[src/rtl/pulse_train_gen.sv]
// pulse_train_gen: counted pulse-train generator with programmable high/low
// phase lengths, busy/done status, a running pulse counter and abort.
module pulse_train_gen #(
   parameter int CNT_W = 8,
   parameter int LEN_W = 4
) (
   input  logic             clk,
   input  logic             rst,
   input  logic             start,
   input  logic [CNT_W-1:0] p_req,
   input  logic [LEN_W-1:0] hi_len,
   input  logic [LEN_W-1:0] lo_len,
   input  logic             abort,
   output logic             pulse,
   output logic             busy,
   output logic             done,
   output logic [CNT_W-1:0] pulse_cnt
);

   typedef enum logic [1:0] {IDLE, HIGH, LOW, FIN} state_t;

   localparam logic [LEN_W-1:0] LEN_ONE = {{(LEN_W-1){1'b0}}, 1'b1};
   localparam logic [CNT_W-1:0] CNT_ONE = {{(CNT_W-1){1'b0}}, 1'b1};

   state_t           state_q, state_d;
   logic [LEN_W-1:0] phase_q, phase_d;
   logic [CNT_W-1:0] cnt_q, cnt_d;
   logic [CNT_W-1:0] req_q, req_d;
   logic [LEN_W-1:0] hi_q, hi_d;
   logic [LEN_W-1:0] lo_q, lo_d;
   logic             pulse_q, pulse_d;
   logic             busy_q, busy_d;
   logic             done_q, done_d;

   // A programmed length of 0 behaves as a length of 1.
   function automatic logic [LEN_W-1:0] eff_len(input logic [LEN_W-1:0] len);
      return (len == '0) ? LEN_ONE : len;
   endfunction

   // phase_q holds the cycles remaining in the current phase after this one,
   // so it is loaded with length-1 on phase entry and the phase ends at 0.
   // Next-state, counters and latched request.
   always_comb begin
      state_d = state_q;
      phase_d = phase_q;
      cnt_d   = cnt_q;
      req_d   = req_q;
      hi_d    = hi_q;
      lo_d    = lo_q;
      if (abort && (state_q != IDLE)) begin
         state_d = IDLE;
      end else begin
         case (state_q)
            IDLE, FIN: begin
               state_d = IDLE;
               // FIN is not busy, so a new train may start straight from it.
               if (start && !abort) begin
                  req_d = p_req;
                  hi_d  = hi_len;
                  lo_d  = lo_len;
                  if (p_req == '0) begin
                     state_d = FIN;
                     cnt_d   = '0;
                  end else begin
                     state_d = HIGH;
                     cnt_d   = CNT_ONE;
                     phase_d = eff_len(hi_len) - LEN_ONE;
                  end
               end
            end
            HIGH: begin
               if (phase_q == '0) begin
                  if (cnt_q == req_q) begin
                     state_d = FIN;
                  end else begin
                     state_d = LOW;
                     phase_d = eff_len(lo_q) - LEN_ONE;
                  end
               end else begin
                  phase_d = phase_q - LEN_ONE;
               end
            end
            LOW: begin
               if (phase_q == '0) begin
                  state_d = HIGH;
                  cnt_d   = cnt_q + CNT_ONE;
                  phase_d = eff_len(hi_q) - LEN_ONE;
               end else begin
                  phase_d = phase_q - LEN_ONE;
               end
            end
            default: state_d = IDLE;
         endcase
      end
      pulse_d = (state_d == HIGH);
      busy_d  = (state_d == HIGH) || (state_d == LOW);
      done_d  = (state_d == FIN);
   end

   // State, counters and registered outputs; reset returns everything to idle.
   always_ff @(posedge clk or posedge rst) begin
      if (rst) begin
         state_q <= IDLE;
         phase_q <= '0;
         cnt_q   <= '0;
         req_q   <= '0;
         hi_q    <= '0;
         lo_q    <= '0;
         pulse_q <= 1'b0;
         busy_q  <= 1'b0;
         done_q  <= 1'b0;
      end else begin
         state_q <= state_d;
         phase_q <= phase_d;
         cnt_q   <= cnt_d;
         req_q   <= req_d;
         hi_q    <= hi_d;
         lo_q    <= lo_d;
         pulse_q <= pulse_d;
         busy_q  <= busy_d;
         done_q  <= done_d;
      end
   end

   assign pulse     = pulse_q;
   assign busy      = busy_q;
   assign done      = done_q;
   assign pulse_cnt = cnt_q;

endmodule

[config.mk]
export PLATFORM = ihp-sg13g2
export DESIGN_NAME = pulse_train_gen
export DESIGN_NICKNAME = d
export VERILOG_FILES = /design/src/rtl/pulse_train_gen.sv
export SDC_FILE = /design/constraint.sdc
export NUM_CORES = 1
export LEC_CHECK = 0
export BUFFER_PORTS_ARGS = -buffer_cell sg13g2_buf_1
export CORE_MARGIN = 25
export CORE_UTILIZATION = 30
export DETAILED_ROUTE_END_ITERATION = 10
export GPL_ROUTABILITY_DRIVEN = 1
export SKIP_LAST_GASP = 1
export SLEW_MARGIN = 10
export SYNTH_ARGS = -nofsm -noshare
export SYNTH_HDL_FRONTEND = slang
export SYNTH_SLANG_ARGS = --single-unit
[constraint.sdc]
create_clock -name clk -period 1.6 [get_ports clk]
set_clock_uncertainty 0.1 [all_clocks]
set_input_delay 0.48 -clock clk [delete_from_list [all_inputs] [get_ports clk]]
set_output_delay 0.48 -clock clk [all_outputs]
set_load 0.02 [all_outputs]
==> flow_summary.json, run 1 <==
{
  "status": "complete, no violations",
  "syn_inst": 207,
  "postCtsHoldBufs": 0,
  "grt_usage": 0.0412,
  "yosys_warnings": 1,
  "crit_start": "phase_q[2]",
  "r2r-start": "phase_q[2]",
  "cts_tree": "done",
  "dieHeight_um": 158,
  "power_uw": 2510,
  "critPathKind": "flop to flop",
  "drv_cap": 0,
  "r2r_slack_ps": 170,
  "viasPerCell": 6.21,
  "layout-drive-gt1-share": 0.0664,
  "tightest_slew_ps": 343,
  "areaGrowthSynthToFinish_pct": 15.1,
  "postPlaceCellArea_sq_um": 3840,
  "rsz0062_at_grt": "no",
  "io_pins": 31,
  "leakage_uw": 0.468,
  "rows": 28,
  "fanout_violations": 0,
  "pwr_density_cell_nw_per_um2": 625,
  "grt_pass1_vias": 1699,
  "cts_repair_resize_count": 0,
  "required_ps": 1610,
  "grt_pass1_wl_um": 11100,
  "hold_viol_final": 0,
  "clock.fmax_ghz": 0.698,
  "core-area_sq_um": 11300,
  "cts-root-buf": "buf_4",
  "die-area_sq_um": 24900,
  "path_clk_slew_ps": 40,
  "drtIter0Drc": 105,
  "finalWeightedCongestion": 0.521,
  "synth.distinct_cells": 30,
  "grt_max_degree": 9,
  "period_share": 0.896,
  "taps": 0,
  "holdCritStartpoint": "req_q[1]",
  "slew_headroom": 0.863,
  "min_path_type": "flop to flop",
  "synth.cell_area_sq_um": 3490,
  "dr.pass1.iters": 4,
  "critPathMaxFanout": 7,
  "drc": 0,
  "antenna_found_initial": 0,
  "arrival_ps": 1450,
  "die_w_um": 158,
  "antenna_left": 0,
  "syn_avg_cell_area_sq_um": 16.8,
  "fin_nets": 286,
  "post_drt_wl_per_cell_um": 25.8,
  "maxSlewViolCount": 0,
  "fin_setup_tns_ps": 0,
  "post-dp-hpwl_um": 5540,
  "max-clock-path-buffers": 2,
  "synth_nets": 227,
  "overflow": 0,
  "setup_viol": 0,
  "post-cts-setup-buffer-count": 0,
  "fin_cells": 271,
  "dp.cells": 255,
  "fin_area_sq_um": 4010,
  "clock_latency_ps": 230,
  "period_minus_slack_ps": 1430,
  "cts_max_level": 3,
  "numClockSinks": 33,
  "portBuffers": 30,
  "vias": 1682,
  "routed_wl_um": 6990,
  "ys_ff_latch": 33,
  "seq_area_frac_synth": 0.464,
  "cts_made_buffers": 9,
  "ir_worst_vdd_v": 0.00457,
  "hold_slack_ps": 230,
  "diodes": 0,
  "initial_core_util": 0.308,
  "start_kind": "flop",
  "end_kind": "flop"
}
[cell usage in the layout (no fill, tap or decap), drive strengths merged]
master | synthesis | routed
buf | 7 | 64
dfrbpq | 33 | 33
mux2 | 21 | 21
o21ai | 17 | 17
nor3 | 17 | 17
inv | 9 | 16
nor2 | 16 | 16
xnor2 | 14 | 14
a21oi | 14 | 14
nand2 | 11 | 11
nand3 | 6 | 6
nor4 | 6 | 6
nand4 | 5 | 5
nor2b | 5 | 5
nand2b | 5 | 5
or2 | 4 | 4
and2 | 4 | 4
a22oi | 3 | 3
a221oi | 2 | 2
a21o | 2 | 2
nand3b | 2 | 2
or3 | 2 | 2
xor2 | 1 | 1
or4 | 1 | 1
[metrics by stage]
| stage | setup WS, ps | utilization |
|---|---|---|
| final | 167 | 0.354 |
| after detailed placement | 20.1 | 0.339 |
| after global routing | 102 | 0.354 |
| after CTS | 180 | 0.354 |
| after floorplan | 110 | - |
| after global placement | 24.5 | 0.339 |
[flip-flops by register name (all words and copies together), names as in the netlist]
name       count
pulse_cnt      8
state_q        2
phase_q        4
hi_q           4
lo_q           4
req_q          8
done           1
busy           1
pulse          1
[routing by layer]
layer | wire length, um | part of all wire | GRT usage
Metal2 | 3920 | 0.56 | 0.110
Metal3 | 2960 | 0.42 | 0.0605
Metal4 | 117 | 0.017 | 0
Metal5 | 0 | 0 | 0
[worst max-delay path, cell delays in order (launching register included)]
cell and delay, ps:
dfrbpq_1 230, nor4_2 340, nand2b_2 120, nor3_2 150
or2_1 180, mux2_1 190
[cells in the mapped netlist]
cell type | instances | area share
nor4_1 | 5 | 0.016
a221oi_1 | 2 | 0.0083
or2_1 | 4 | 0.010
inv_1 | 9 | 0.014
nor3_2 | 1 | 0.0047
or3_1 | 1 | 0.0036
nand3_1 | 6 | 0.016
or3_2 | 1 | 0.0042
nand3b_1 | 2 | 0.0073
a22oi_1 | 3 | 0.0093
nand4_1 | 5 | 0.016
nor4_2 | 1 | 0.0062
a21oi_1 | 14 | 0.036
a21o_1 | 2 | 0.0073
nor2_1 | 16 | 0.033
mux2_1 | 21 | 0.11
buf_1 | 2 | 0.0042
o21ai_1 | 17 | 0.044
xor2_1 | 1 | 0.0042
dfrbpq_1 | 33 | 0.46
buf_2 | 4 | 0.010
xnor2_1 | 14 | 0.058
and2_1 | 4 | 0.010
buf_8 | 1 | 0.0068
or4_1 | 1 | 0.0042
nand2b_2 | 1 | 0.0042
nor2b_1 | 5 | 0.013
nand2_1 | 11 | 0.023
nand2b_1 | 4 | 0.010
nor3_1 | 16 | 0.042
[final timing paths]
kind / end / depth (start not counted)
max in group asynchronous: pulse_cnt[2] / 3
setup / recovery: phase_q[0] / 5
setup reg to reg: phase_q[0] / 5
hold / removal: req_q[1] / 1
min in group asynchronous: pulse_cnt[4] / 2
hold reg to reg: req_q[1] / 1
[area by class of cell]
class,instances,area (sq um)
fill,758,7320
multi-input combinational,158,1750
sequential,33,1620
timing repair buffer,55,434
clock buffer,9,131
inverter,9,49.0
clock inverter,7,38.1
[kinds of logic after synthesis]
| family | count (synthesis) | synth area share |
|---|---|---|
| compound gates | 38 | 0.106 |
| xor+xnor | 15 | 0.0625 |
| buf+inv | 16 | 0.0354 |
| flops | 33 | 0.464 |
| mux | 21 | 0.109 |
| simple gates | 84 | 0.223 |
[where the power goes]
part / internal (uW) / switching [uW]
Combinational: 282 / 270
Clock: 219 / 211
Sequential: 1380 / 142
No activity file was read; power rests on OpenSTA's default activity.
==> run 2: changes to the inputs <==
- CORE_UTILIZATION: 30 -> 52
- PLACE_DENSITY: not set -> 0.75
==> flow_summary.json, run 2 (synthesis gave the netlist of run 1 again) <==
{
  "routed-wl-metal3_um": 2850,
  "cts_repair_resize_count": 0,
  "p_switching_uw": 605,
  "final_cell_mix": "56 x buf_1, 33 x dfrbpq_1, 21 x mux2_1, 17 x o21ai_1",
  "arrival_ps": 1460,
  "grtUsagemetal3": 0.0815,
  "period_minus_slack_ps": 1460,
  "cts-root-buf": "buf_4",
  "r2r-end": "req_q[4]",
  "drv_cap": 0,
  "dieHeight_um": 132,
  "r2r_slack_ps": 140,
  "critPathKind": "flop to flop",
  "r2r_cells": 4,
  "pwr_density_cell_nw_per_um2": 621,
  "grt_pass1_vias": 1674,
  "drc": 0,
  "use_metal4": 0,
  "fin_ws_ps": 145,
  "finalWeightedCongestion": 0.504,
  "cts_tree": "done",
  "switching_share": 0.244,
  "status": "complete, no violations",
  "path_clk_slew_ps": 40,
  "max-clock-path-buffers": 2,
  "antenna_left": 0,
  "crit_start": "state_q[1]",
  "core-area_sq_um": 6440,
  "initial_core_util": 0.541,
  "rsz0062_at_grt": "no",
  "fin_util": 0.620,
  "final_common_cell": "buf_1",
  "dp.cells": 257,
  "fin_cells": 273,
  "portBuffers": 30,
  "end_kind": "flop",
  "diodes": 0,
  "min_path_cells": 1,
  "tightest_slew_ps": 272,
  "min_path_type": "flop to flop",
  "busiest_layer": "Metal2",
  "vias": 1637,
  "wl_metal4_um": 137,
  "hold_slack_ps": 226,
  "viasPerCell": 6.00,
  "crit_end": "req_q[4]",
  "areaGrowthSynthToFinish_pct": 14.6,
  "hold_viol_final": 0,
  "setup_viol": 0,
  "clock.fmax_ghz": 0.687,
  "required_ps": 1600,
  "die_w_um": 132,
  "grt_max_degree": 9,
  "holdCritStartpoint": "req_q[0]",
  "p_int_uw": 1880,
  "use_metal2": 0.134,
  "maxSlewViolCount": 0,
  "cts_made_buffers": 9,
  "drtIter0Drc": 109,
  "grt_pass1_wl_um": 10200,
  "numClockSinks": 33,
  "power.share.combinational": 0.213,
  "fanout_violations": 0,
  "fin_nets": 288,
  "r2r-start": "state_q[1]",
  "postCtsHoldBufs": 0,
  "period_share": 0.909,
  "post_drt_wl_per_cell_um": 23.3,
  "taps": 0,
  "antenna_found_initial": 0,
  "start_kind": "flop",
  "leakage_uw": 0.168,
  "routed_wl_um": 6360,
  "slew_headroom": 0.892,
  "die-area_sq_um": 17400,
  "clock_latency_ps": 220,
  "post-cts-setup-buffer-count": 0,
  "overflow": 0,
  "io_pins": 31,
  "power_frac_clock": 0.170,
  "dr.pass1.iters": 4,
  "rows": 21,
  "grt_usage": 0.0525,
  "critPathMaxFanout": 8,
  "post-dp-hpwl_um": 5110,
  "layout-drive-gt1-share": 0.0513,
  "fin_setup_tns_ps": 0,
  "post-place-ws_ps": 44.4,
  "p_seq_frac": 0.618,
  "cts_max_level": 3,
  "wl_metal2_um": 3370,
  "ir_worst_vdd_v": 0.00896
}
[run 2: cell types whose count changed in the layout (fill, tap and decap cells not counted)]
cell   previous run  this run
buf_8             1         0
buf_4            11         9
buf_1            50        56
buf_2             2         1
[run 2: metal layers]
layer	up-vias	share of wire
Metal1	890	-
Metal2	718	0.53
Metal3	29	0.45
Metal4	0	0.022
Metal5	-	0
[run 2: how the worst min path moves through the flow]
stage	to	slack, ps
after detailed placement	req_q[3]	220
after floorplan	phase_q[1]	200
final	req_q[0]	230
after CTS	req_q[3]	230
after global placement	req_q[2]	220
after global routing	req_q[1]	240
[run 2: stage by stage]
step | total power [uW] | area [sq um]
2_1_floorplan | 1910 | 3490
3_3_place_gp | 2060 | 3830
3_5_place_dp | 2070 | 3830
4_1_cts | 2490 | 4000
5_1_grt | 2610 | 4000
6_report | 2480 | 4000
[run 2: layout make-up]
cell class                 instances  area, sq um
fill                             354         2440
multi-input combinational        158         1750
sequential                        33         1620
timing repair buffer              57          415
clock buffer                       9          131
inverter                           9         49.0
clock inverter                     7         38.1
[run 2: critical path: stages (launching register included)]
cell and delay [ps]:
dfrbpq_1 280, xnor2_1 280, nand3_1 270, buf_1 230, mux2_1 180
[run 2: power groups by stage]
stage / logic (uW) / clock network, uW / registers (uW)
floorplan: 394 / 0 / 1520
global placement: 518 / 0 / 1540
detailed placement: 524 / 0 / 1540
CTS: 527 / 426 / 1530
global route: 586 / 470 / 1560
finish: 528 / 421 / 1530
